`config.mk`:
```
export PLATFORM = asap7
export DESIGN_NAME = if_id_stage
export DESIGN_NICKNAME = d
export VERILOG_FILES = /design/src/rtl/mips_pkg.sv /design/src/rtl/fetch_hold_buf.sv /design/src/rtl/if_id_stage.sv
export SDC_FILE = /design/constraint.sdc
export NUM_CORES = 1
export LEC_CHECK = 0
export BUFFER_PORTS_ARGS = -buffer_cell BUFx2_ASAP7_75t_R
export CAP_MARGIN = 20
export CORE_ASPECT_RATIO = 1.5
export CORE_MARGIN = 1
export CORE_UTILIZATION = 35
export CORNER = WC
export DETAILED_ROUTE_END_ITERATION = 7
export PLACE_DENSITY = 0.65
export SLEW_MARGIN = 20
export SYNTH_ARGS = -nofsm -noshare
export SYNTH_HDL_FRONTEND = slang
export SYNTH_SLANG_ARGS = --single-unit
```
`constraint.sdc`:
```
# times in ps, capacitances in fF
create_clock -name clk -period 960 [get_ports clk]
set_input_delay 96 -clock clk [delete_from_list [all_inputs] [get_ports clk]]
set_output_delay 96 -clock clk [all_outputs]
set_load 2 [all_outputs]
```
`src/rtl/mips_pkg.sv`:
```
// Shared fetch-stage definitions: fetch FSM state type, reset PC / bubble defaults
// and the PC increment helper.
package mips_pkg;

    typedef enum logic [1:0] {
        ST_REQ  = 2'd0,
        ST_HOLD = 2'd1,
        ST_DROP = 2'd2
    } fetch_state_e;

    localparam logic [31:0] RESET_PC_DEFAULT  = 32'h0000_0000;
    localparam logic [31:0] NOP_INSTR_DEFAULT = 32'h0000_0000;

    // Sequential PC step; the 32-bit result wraps modulo 2^32.
    function automatic logic [31:0] pc_plus4(input logic [31:0] pc);
        return pc + 32'd4;
    endfunction

endpackage

```
`src/rtl/fetch_hold_buf.sv`:
```
// Single-entry buffer that parks a fetched word and its PC+4 while the pipe is stalled.
module fetch_hold_buf (
    input  logic        clk,
    input  logic        reset,
    input  logic        load,
    input  logic        clear,
    input  logic        consume,
    input  logic [31:0] load_data,
    input  logic [31:0] load_pc4,
    output logic [31:0] data,
    output logic [31:0] pc4,
    output logic        valid
);

    logic [31:0] data_r;
    logic [31:0] pc4_r;
    logic        valid_r;

    // Entry storage; clear beats load, load beats consume.
    always_ff @(posedge clk) begin
        if (reset) begin
            data_r  <= 32'h0000_0000;
            pc4_r   <= 32'h0000_0000;
            valid_r <= 1'b0;
        end else if (clear) begin
            valid_r <= 1'b0;
        end else if (load) begin
            data_r  <= load_data;
            pc4_r   <= load_pc4;
            valid_r <= 1'b1;
        end else if (consume) begin
            valid_r <= 1'b0;
        end else begin
            valid_r <= valid_r;
        end
    end

    assign data  = data_r;
    assign pc4   = pc4_r;
    assign valid = valid_r;

endmodule

```
`src/rtl/if_id_stage.sv`:
```
// IF/ID stage: fetch FSM (REQ/HOLD/DROP), stall hold buffer, flush and branch redirect.
// Define PERF_CNT_EN to add the stall_cnt / flush_cnt performance counters.
module if_id_stage
    import mips_pkg::*;
#(
    parameter logic [31:0] RESET_PC  = RESET_PC_DEFAULT,
    parameter logic [31:0] NOP_INSTR = NOP_INSTR_DEFAULT
) (
    input  logic        clk,
    input  logic        reset,
    input  logic        nop,
    input  logic        IFID_flush,
    input  logic        branch_taken,
    input  logic [31:0] branch_target,
    output logic        imem_req,
    output logic [31:0] imem_addr,
    input  logic        imem_ack,
    input  logic [31:0] imem_rdata,
    output logic [31:0] instr_ID,
    output logic [31:0] pc4_ID,
    output logic        valid_ID
`ifdef PERF_CNT_EN
    ,
    output logic [31:0] stall_cnt,
    output logic [31:0] flush_cnt
`endif
);

    fetch_state_e state_r, state_nxt_s;
    logic [31:0]  pc_r, pc_nxt_s;
    logic [31:0]  addr_r, addr_nxt_s;
    logic         req_r;
    logic [31:0]  instr_r, instr_nxt_s;
    logic [31:0]  pc4_r, pc4_nxt_s;
    logic         valid_r, valid_nxt_s;
    logic         eff_flush_s, eff_redir_s;
    logic         hb_load_s, hb_clear_s, hb_consume_s;
    logic [31:0]  hb_data_s, hb_pc4_s;
    logic         hb_valid_s;

    assign eff_flush_s = IFID_flush & ~nop;
    assign eff_redir_s = branch_taken & ~nop;

    fetch_hold_buf u_hold (
        .clk       (clk),
        .reset     (reset),
        .load      (hb_load_s),
        .clear     (hb_clear_s),
        .consume   (hb_consume_s),
        .load_data (imem_rdata),
        .load_pc4  (pc_plus4(pc_r)),
        .data      (hb_data_s),
        .pc4       (hb_pc4_s),
        .valid     (hb_valid_s)
    );

    // Next-state logic: normal fetch flow first, then flush/redirect overrides.
    always_comb begin
        state_nxt_s  = state_r;
        pc_nxt_s     = pc_r;
        instr_nxt_s  = instr_r;
        pc4_nxt_s    = pc4_r;
        valid_nxt_s  = valid_r;
        hb_load_s    = 1'b0;
        hb_clear_s   = 1'b0;
        hb_consume_s = 1'b0;
        case (state_r)
            ST_REQ: begin
                if (imem_ack && nop) begin
                    hb_load_s   = 1'b1;
                    pc_nxt_s    = pc_plus4(pc_r);
                    state_nxt_s = ST_HOLD;
                end else if (imem_ack) begin
                    instr_nxt_s = imem_rdata;
                    pc4_nxt_s   = pc_plus4(pc_r);
                    valid_nxt_s = 1'b1;
                    pc_nxt_s    = pc_plus4(pc_r);
                end else if (eff_flush_s || eff_redir_s) begin
                    // Address must stay put until the ack, so drain the wrong-path fetch.
                    state_nxt_s = ST_DROP;
                end else begin
                    state_nxt_s = ST_REQ;
                end
            end
            ST_HOLD: begin
                if (!nop) begin
                    instr_nxt_s  = hb_data_s;
                    pc4_nxt_s    = hb_pc4_s;
                    valid_nxt_s  = hb_valid_s;
                    hb_consume_s = 1'b1;
                    state_nxt_s  = ST_REQ;
                end else begin
                    state_nxt_s = ST_HOLD;
                end
            end
            ST_DROP: begin
                if (imem_ack) begin
                    state_nxt_s = ST_REQ;
                end else begin
                    state_nxt_s = ST_DROP;
                end
            end
            default: begin
                state_nxt_s = ST_REQ;
            end
        endcase
        if (eff_flush_s) begin
            instr_nxt_s = NOP_INSTR;
            pc4_nxt_s   = 32'h0000_0000;
            valid_nxt_s = 1'b0;
            hb_clear_s  = 1'b1;
        end else begin
            hb_clear_s  = 1'b0;
        end
        if (eff_redir_s) begin
            pc_nxt_s = branch_target;
        end else begin
            pc_nxt_s = pc_nxt_s;
        end
    end

    // A new request address is only taken when the FSM (re)enters REQ.
    assign addr_nxt_s = (state_nxt_s == ST_REQ) ? pc_nxt_s : addr_r;

    // Fetch FSM and IF/ID register; every output is driven straight from these flops.
    always_ff @(posedge clk) begin
        if (reset) begin
            state_r <= ST_REQ;
            pc_r    <= RESET_PC;
            addr_r  <= RESET_PC;
            req_r   <= 1'b1;
            instr_r <= NOP_INSTR;
            pc4_r   <= 32'h0000_0000;
            valid_r <= 1'b0;
        end else begin
            state_r <= state_nxt_s;
            pc_r    <= pc_nxt_s;
            addr_r  <= addr_nxt_s;
            req_r   <= (state_nxt_s != ST_HOLD);
            instr_r <= instr_nxt_s;
            pc4_r   <= pc4_nxt_s;
            valid_r <= valid_nxt_s;
        end
    end

    assign imem_req  = req_r;
    assign imem_addr = addr_r;
    assign instr_ID  = instr_r;
    assign pc4_ID    = pc4_r;
    assign valid_ID  = valid_r;

`ifdef PERF_CNT_EN
    logic [31:0] stall_cnt_r;
    logic [31:0] flush_cnt_r;

    // Free-running wrap-around counters of stall cycles and effective flushes.
    always_ff @(posedge clk) begin
        if (reset) begin
            stall_cnt_r <= 32'h0000_0000;
            flush_cnt_r <= 32'h0000_0000;
        end else begin
            stall_cnt_r <= stall_cnt_r + {31'd0, nop};
            flush_cnt_r <= flush_cnt_r + {31'd0, eff_flush_s};
        end
    end

    assign stall_cnt = stall_cnt_r;
    assign flush_cnt = flush_cnt_r;
`endif

endmodule

```
After elaboration in Yosys (flattened, before gate mapping) --
Cells that the tools add are included.
Storage, ports and cells: logic and storage cells 60, bits in registers 197, output and inout port bits 98
Cells by class: bitwise gates (word level) 4, mux-type cells 29, add/sub/neg operators 1, reduce and logical (&&, ||, !) cells 10, equal/unequal tests 6
Operators by type and width (count):
- $mux 32 | 10
- $pmux 32 s2 | 2
- $add 32x3->32 const B | 1
- $mux 1 | 11
- $mux 2 | 4
- $ne 2x2->1 const B | 3
- $pmux 2 s3 | 1
- $logic_not 2->1 | 2
- $reduce_and 4->1 | 1
- $reduce_bool 2->1 | 2
- $reduce_or 2->1 | 2
- $and 1x1->1 | 2
- $eq 2x1->1 const B | 1
- $eq 2x2->1 const B | 1
- $ne 2x1->1 const B | 1
- $not 1->1 | 2
- $pmux 1 s2 | 1
- $reduce_and 2->1 | 1
- $logic_and 1x1->1 | 1
- $logic_or 1x1->1 | 1

Longest topological paths before layout --
Gate-level depths: netlist of the first run.
depth after elaboration 8, mapped depth 9, depth with buffers taken out 5

Modules after synthesis --
From an unflattened synthesis of the first run, not the netlist that was laid out.
Second synthesis, totals: cells, all modules 1307, area, all modules 158.193 sq um
By module, submodules not included:
- if_id_stage | area an instance 110.429 sq um, times used 1, seq. area each 38.491 sq um, cells an instance 952
- fetch_hold_buf | area an instance 47.764 sq um, times used 1, seq. area each 18.954 sq um, cells an instance 355

Least setup slack after synthesis of the first run --
No wires, ideal clock.
path type flip-flop to flip-flop, from register pc_r[9], to register addr_r[28], in the netlist imem_addr[28], arrival 458.3 ps, clock period less this slack 488.3 ps, slack 471.7 ps, stages on the path, launching flop included 7, cell sequence DFFHQNx1 > OR5x1 > BUFx2 > OR3x1 > OR5x1 > OA211x2 > AOI21x1
On the way: word-level cells in the longest chain between the ends 5
RTL lines:
- start, declared | RTL line if_id_stage.sv:30 | logic [31:0] pc_r, pc_nxt_s;
- start signal, assigned | RTL line if_id_stage.sv:137 | pc_r <= pc_nxt_s;
- $add 32x3->32 * | RTL line mips_pkg.sv:16 | return pc + 32'd4;
- $mux 32 | RTL line if_id_stage.sv:73 | end else if (imem_ack) begin
- $mux 32 * | RTL line if_id_stage.sv:69 | if (imem_ack && nop) begin
- $mux 32 * | RTL line if_id_stage.sv:67 | case (state_r)
- $mux 32 * | RTL line if_id_stage.sv:115 | if (eff_redir_s) begin
- end signal, assigned | RTL line if_id_stage.sv:138 | addr_r <= addr_nxt_s;
- end, declared | RTL line if_id_stage.sv:31 | logic [31:0] addr_r, addr_nxt_s;
Every way passes the cells marked *; elsewhere a longest branch is shown, timed or not. A chain may end at the register's enable or synchronous reset.

Worst setup path in the final report of the first run --
from register pc_r[2], to register u_hold.pc4_r[31], in the netlist u_hold.pc4[31]
On the way: word-level cells in the longest chain between the ends 1
RTL lines:
- $add 32x3->32 | RTL line mips_pkg.sv:16
- end signal, assigned | RTL line fetch_hold_buf.sv:29 | pc4_r <= load_pc4;
- end, declared | RTL line fetch_hold_buf.sv:16 | logic [31:0] pc4_r;
No other way between the ends.

==> impl_results.md, run 1 <==
- Initial DRC count: 208
- First-pass GRT wire length: 5.00 mm
- Syn Std Cell Area: around 150 um^2
- Drt wl/cell: roughly 2.3 um
- Most frequent cells in the layout: DFFHQNx1, BUFx2, INVx1
- Ant diodes: 0
- 1st-pass router iterations: 3
- Die width: roughly 19 um
- Clk sink count: slightly below 200
- CTS tree: done
- Int Power: 376 uW
- Final min period: 646 ps
- Critical path class: flop to flop
- RSZ-0062 raised after global routing: false
- M2 WL: 1.32 mm
- Skew final: between 9 and 10 ps
- # DRC: 0
- R2R Path End: u_hold.pc4[31]$_SDFFE_PP0P_
- Worst setup startpoint: pc_r[2]$_SDFF_PP0_
- Placer congestion estimate: approximately 0.53
- Synth warn: 1
- XOR/XNOR Fraction of Synth Area: 0.0248
- Worst slew pin tran: between 200 and 250 ps
- Detailed Place HPWL: 2.34 mm
- Clock root buffer: BUFx8
- Number of I/O pins: ~170
- Post-placement cell count: 1348
- Vias/cell: 7.16
- Hold path start: branch_target[3]
- Post-synthesis compound-gate area fraction: 0.298
- Leak pwr: 1.94 uW
- Sequential share of power: 0.429
- Core area: 422 um^2
- Worst r2r src: pc_r[2]$_SDFF_PP0_
- #FFs+latches synth: 197
- Crit path max-delay cell type: DFFHQNx1
- Area grow syn2layout: 11.3%
- Clock latency on the worst-skew pair: 117 ps
- Die Area: roughly 500 um^2
- Final Non-Filler Cells: 1386
- Fraction of layout cells with a size suffix above 1: 0.382
- Cell depth of the worst flop-to-flop path: 7
- Most common cell after layout, fill and taps aside: DFFHQNx1
- Cts bufs inserted: 17
- Post-route cell area: between 150 and 200 um^2
- Pwr/cell area: 3100 nW/um^2
- Adder-Cell Fraction of Synth Area: 0
- Setup TNS: 0 ps
- Worst setup margin: 314 ps
- Post-synthesis sequential area ratio: 0.385
- Crit path DAT: 751 ps
- Hold Path Depth: 3
- Worst path cell trace: OR5x1 -> BUFx2 -> OR4x1 -> BUFx2 -> NOR3x1 -> XNOR2x2 -> AO22x1
- Pwr Total: 514 uW
- Worst path top cell family by delay: simple AND/OR/NAND/NOR gates
- Min-Delay Path Class: primary input to flop
- Sw Ratio: 0.265
- Status: finished, final reports clean
- Max Cap Violations: 0
- Req. time, crit path: 1065 ps
- Cell mode on critical path: BUFx2
- Initial Utilization: 0.353
- CP Max Fanout: 29
- Fmax: 1550 MHz
- Max incr delay on CP: around 130 ps
- Gr usage total: 0.0766
- WL M3: 1.61 mm
- Total number of vias: 9927
- Nets: ~1300
- Clock power share: 0.412
- Largest net degree at the start of global routing: 82
- Post-synthesis cell count: roughly 1100
- Clock transition at path regs: 22 ps
- Largest family of logic cells by synthesized area: compound AO/OA/AOI/OAI gates
- Post-CTS sizing: 0
- Peak VDD IR: 1.44 mV
- Die span in y: 27.3 um
- Syn_nets: roughly 1200
- Critical path startpoint category: flop
- Post-synthesis cell type count: 32
- FP Rows: 93
- Net switching power: approximately 140 uW
- Post-CTS setup buffer count: 0
- Antenna-violating nets left: 0
- CP bufs+invs: 2
- FF-to-FF setup slack: 314 ps
- Routed wire length on M4: 239 um
- Vias in the first global route: slightly above 9000
- Worst Hold End: pc_r[3]$_SDFF_PP0_
- Drt total wl: 3.26 mm
- Rel. slew slack: 0.254
- # setup viols final: 0
- Maximum clock path buffer count: 2
- Hold buffers post-CTS: 0
- Average size of a mapped cell: 0.130 um^2
- Setup WS pre-CTS: 306 ps
- Gr ovfl total: 0
- H-Tree Depth: 4
- Highest routing layer actually used: M5
- Fin. Hold Viols: 0
- Combinational share of power: 0.160
- CP Capture Type: flop
- Max Slew Vio Count: 0
- Placed inst area: 156 um^2
- Simple-gate share of the synthesized area: 0.172
- Tcrit/Tclk final: 0.673
- IO buf count: 167
how the worst max path moves through the flow:
stage	slack [ps]	to	depth (start not counted)
6_report	314	u_hold.pc4[31]$_SDFFE_PP0P_	7
5_1_grt	295	u_hold.pc4[31]$_SDFFE_PP0P_	7
4_1_cts	315	u_hold.pc4[31]$_SDFFE_PP0P_	7
3_5_place_dp	306	pc4_ID[30]$_SDFFE_PP0P_	7
3_3_place_gp	313	pc4_ID[30]$_SDFFE_PP0P_	7
2_1_floorplan	472	imem_addr[28]$_SDFFE_PP0P_	6
power by group through the flow:
| stage | Combinational (uW) | Clock [uW] | Sequential (uW) |
|---|---|---|---|
| final | 82.1 | 212 | 220 |
| after global routing | 86.9 | 221 | 221 |
| after CTS | 81.6 | 214 | 220 |
| after detailed placement | 81.2 | 0 | 226 |
| after global placement | 80.8 | 0 | 226 |
| after floorplan | 69.4 | 0 | 224 |
cell families (layout without fill, tap and decap cells):
family	after synthesis	in the layout
DFF	197	197
AOI/OAI and AO/OA	356	356
buffers and inverters	290	344
and+or+nand+nor	280	280
xor gates and xnor gates	23	23
worst min-delay path: cells and delay by family:
kind | cells | cell delay, ps
simple gates | 1 | 13
buf+inv | 1 | 25
compound gates | 1 | 22
cell usage after synthesis:
master    number  area, um^2
AND2x2        17        1.49
AND3x1        19        1.66
AND5x1         1       0.117
AO21x1        50        4.37
AO221x1        6       0.875
AO22x1         2       0.262
AO32x1         2       0.233
AOI211x1      49        8.57
AOI21x1       22        2.57
AOI221x1      13        2.65
BUFx2        161        11.7
BUFx3          4       0.350
BUFx4f         3       0.350
DFFHQNx1     197        57.4
INVx1        122        5.34
NAND2x1      104        9.10
NAND3x1        1       0.160
NOR2x1        43        3.76
NOR3x1         7        1.12
OA211x2      115        13.4
OA21x2        55        5.61
OA22x2         1       0.146
OA31x2         9        1.97
OAI21x1       30        3.50
OAI22x1        2       0.292
OR2x2         15        1.31
OR3x1         44        3.85
OR4x1         19        1.94
OR5x1         10        1.17
XNOR2x1        1       0.175
XNOR2x2       10        1.60
XOR2x2        12        1.92
layout make-up:
class / instances / area, um^2
Tap cell: 186 / 5.42
Timing Repair Buffer: 190 / 15.0
Fill cell: 2019 / 256
Clock inverter: 11 / 1.97
Clock buffer: 21 / 6.82
Multi-Input combinational cell: 659 / 73.9
Sequential cell: 197 / 57.4
Inverter: 122 / 5.37
through the flow:
| step | utilization | hold slack (ps) |
|---|---|---|
| 5_1_grt | 0.393 | 14.2 |
| 4_1_cts | 0.390 | 13.1 |
| 6_report | 0.393 | 19.3 |
| 3_3_place_gp | 0.369 | 84.6 |
| 3_5_place_dp | 0.369 | 85.0 |
| 2_1_floorplan | - | 81.8 |
state kept, by name, summed over array words and instances, names as in the netlist:
signal	flops
pc_r	32
u_hold.valid	1
instr_ID	32
state_r	2
imem_req	1
imem_addr	32
valid_ID	1
u_hold.data	32
u_hold.pc4	32
pc4_ID	32
per-layer routing:
metal  vias to the layer above  track usage
M1                        3957            -
M2                        5460        0.168
M3                         435        0.156
M4                          75       0.0257
M5                           0       0.0234
M6                           0            0
M7                           -            0
(Power assumes the default switching activity.)
==> run 2: changes to the inputs <==
--- a/config.mk
+++ b/config.mk
@@ -12,7 +12,7 @@
 export CORE_UTILIZATION = 35
 export CORNER = WC
 export DETAILED_ROUTE_END_ITERATION = 7
-export PLACE_DENSITY = 0.65
+export PLACE_DENSITY = 0.67
 export SLEW_MARGIN = 20
 export SYNTH_ARGS = -nofsm -noshare
 export SYNTH_HDL_FRONTEND = slang
==> constraint.sdc (replaced) <==
# times in ps, capacitances in fF
create_clock -name clk -period 530 [get_ports clk]
set_input_delay 53 -clock clk [delete_from_list [all_inputs] [get_ports clk]]
set_output_delay 53 -clock clk [all_outputs]
set_load 2 [all_outputs]
==> impl_results.md, run 2 (same netlist as run 1, synthesis figures left out) <==
- Max Slew Vio Count: 0
- Vias/cell: 6.97
- Skew final: 10.7 ps
- Fmax: 1990 MHz
- Sequential share of power: 0.420
- Crit path DAT: 606 ps
- Max Cap Violations: 0
- Int Power: 691 uW
- FP Rows: 93
- Ant diodes: 0
- Hold Path Depth: 4
- Detailed Place HPWL: 2.43 mm
- Nets: 1353
- # DRC: 0
- Gr ovfl total: 0
- Rel. slew slack: 0.440
- Hold path start: branch_target[21]
- Clock power share: 0.411
- 1st-pass router iterations: 6
- Die span in y: ~27 um
- Peak VDD IR: 2.54 mV
- Sw Ratio: 0.265
- WL M3: 1.69 mm
- Crit path max-delay cell type: OR5x1
- # setup viols final: 0
- Number of I/O pins: roughly 170
- First-pass GRT wire length: 5.21 mm
- Most frequent cells in the layout: BUFx2, DFFHQNx1, INVx1
- FF-to-FF setup slack: around 28 ps
- Fin util: 0.410
- Leak pwr: 2.05 uW
- R2R Path End: u_hold.pc4[31]$_SDFFE_PP0P_
- Post-CTS sizing: 0
- CTS tree: done
- Pwr Total: 943 uW
- Most common cell after layout, fill and taps aside: BUFx2
- Fin. Hold Viols: 0
- Fraction of layout cells with a size suffix above 1: 0.427
- Critical path startpoint category: flop
- Req. time, crit path: 635 ps
- Worst path cell trace: OR5x1 -> OR4x1 -> BUFx6f -> NOR3x1 -> XNOR2x2 -> AO22x1
- Worst path top cell family by delay: simple AND/OR/NAND/NOR gates
- Max incr delay on CP: about 100 ps
- Net switching power: between 200 and 250 uW
- H-Tree Depth: 4
- Critical path class: flop to flop
- Clock root buffer: BUFx8
- CP Capture Type: flop
- Routed wire length on M4: 238 um
- Clock latency on the worst-skew pair: 118 ps
- Drt wl/cell: between 2 and 2.5 um
- Initial DRC count: 190
- IO buf count: 167
- CP Max Fanout: 21
- Area grow syn2layout: 16.0%
- Die Area: 514 um^2
- Die width: 18.9 um
- Worst Hold End: pc_r[21]$_SDFF_PP0_
- Cell depth of the worst flop-to-flop path: 6
- Antenna-violating nets left: 0
- Setup TNS: 0 ps
- Tcrit/Tclk final: 0.947
- Combinational share of power: 0.169
- Largest net degree at the start of global routing: 48
- Post-CTS setup buffer count: 0
- Worst r2r src: pc_r[6]$_SDFF_PP0_
- Core area: ~420 um^2
- Worst setup startpoint: pc_r[6]$_SDFF_PP0_
- Drt total wl: 3.34 mm
- Vias in the first global route: 9734
- CP bufs+invs: 1
- Maximum clock path buffer count: 2
- Pwr/cell area: about 5500 nW/um^2
- Placer congestion estimate: 0.554
- Fillers: 1932
- Cts bufs inserted: 17
- Clock transition at path regs: 22 ps
- RSZ-0062 raised after global routing: false
- M2 WL: 1.33 mm
- Initial Utilization: 0.353
- Clk sink count: 197
- Status: finished, final reports clean
- Worst slew pin tran: 179 ps
- Min-Delay Path Class: primary input to flop
- Final min period: 502 ps
- Total number of vias: slightly above 10000
- Gr usage total: 0.0796
[run 2: power groups by stage]
stage | clock network (uW) | logic (uW) | registers, uW
2_1_floorplan | 0 | 125 | 405
3_3_place_gp | 0 | 154 | 407
3_5_place_dp | 0 | 154 | 407
4_1_cts | 394 | 161 | 396
5_1_grt | 405 | 169 | 397
6_report | 388 | 159 | 396
[run 2: area by class of cell]
type	count	area, um^2	share of cell area
tap	186	5.42	0.0314
clock buffer	23	7.06	0.0408
inverter	122	5.37	0.0310
clock inverter	9	1.85	0.0107
sequential	197	57.4	0.332
timing repair buffer	286	21.9	0.127
multi-input combinational	659	73.9	0.427
[run 2: stage by stage]
step           instance area [um^2]  instances  worst slack, ps  hold slack, ps
5_1_grt                         173       1482             19.4           0.660
6_report                        173       1482             28.2            6.22
3_3_place_gp                    160       1390             39.7            84.6
2_1_floorplan                   149       1146             41.7            67.9
4_1_cts                         173       1481             28.6           0.285
3_5_place_dp                    160       1390             35.2            84.4
[run 2: repair_timing]
item	in CTS	in global routing
setup endpoints to repair	0	0
hold endpoints to repair	65	1
hold buffers	59	1
[run 2: worst min-delay path, cell delays in order]
cell,delay [ps]
BUFx2,24
NAND2x1,16
OA31x2,34
NOR2x1,14
[run 2: routing by layer]
| layer | global-route usage | vias to the layer above | part of all wire |
|---|---|---|---|
| M4 | 0.0243 | 86 | 0.071 |
| M3 | 0.168 | 474 | 0.51 |
| M7 | 0 | - | 0 |
| M6 | 0 | 0 | 0 |
| M1 | - | 4150 | - |
| M5 | 0.0221 | 0 | 0.025 |
| M2 | 0.172 | 5622 | 0.40 |
[run 2: how the worst max path moves through the flow]
stage,cells after the start,slack [ps],end
detailed placement,6,35,pc4_ID[31]$_SDFFE_PP0P_
global route,6,19,u_hold.pc4[31]$_SDFFE_PP0P_
finish,6,28,u_hold.pc4[31]$_SDFFE_PP0P_
global placement,6,40,pc4_ID[31]$_SDFFE_PP0P_
CTS,6,29,u_hold.pc4[31]$_SDFFE_PP0P_
floorplan,6,42,imem_addr[28]$_SDFFE_PP0P_
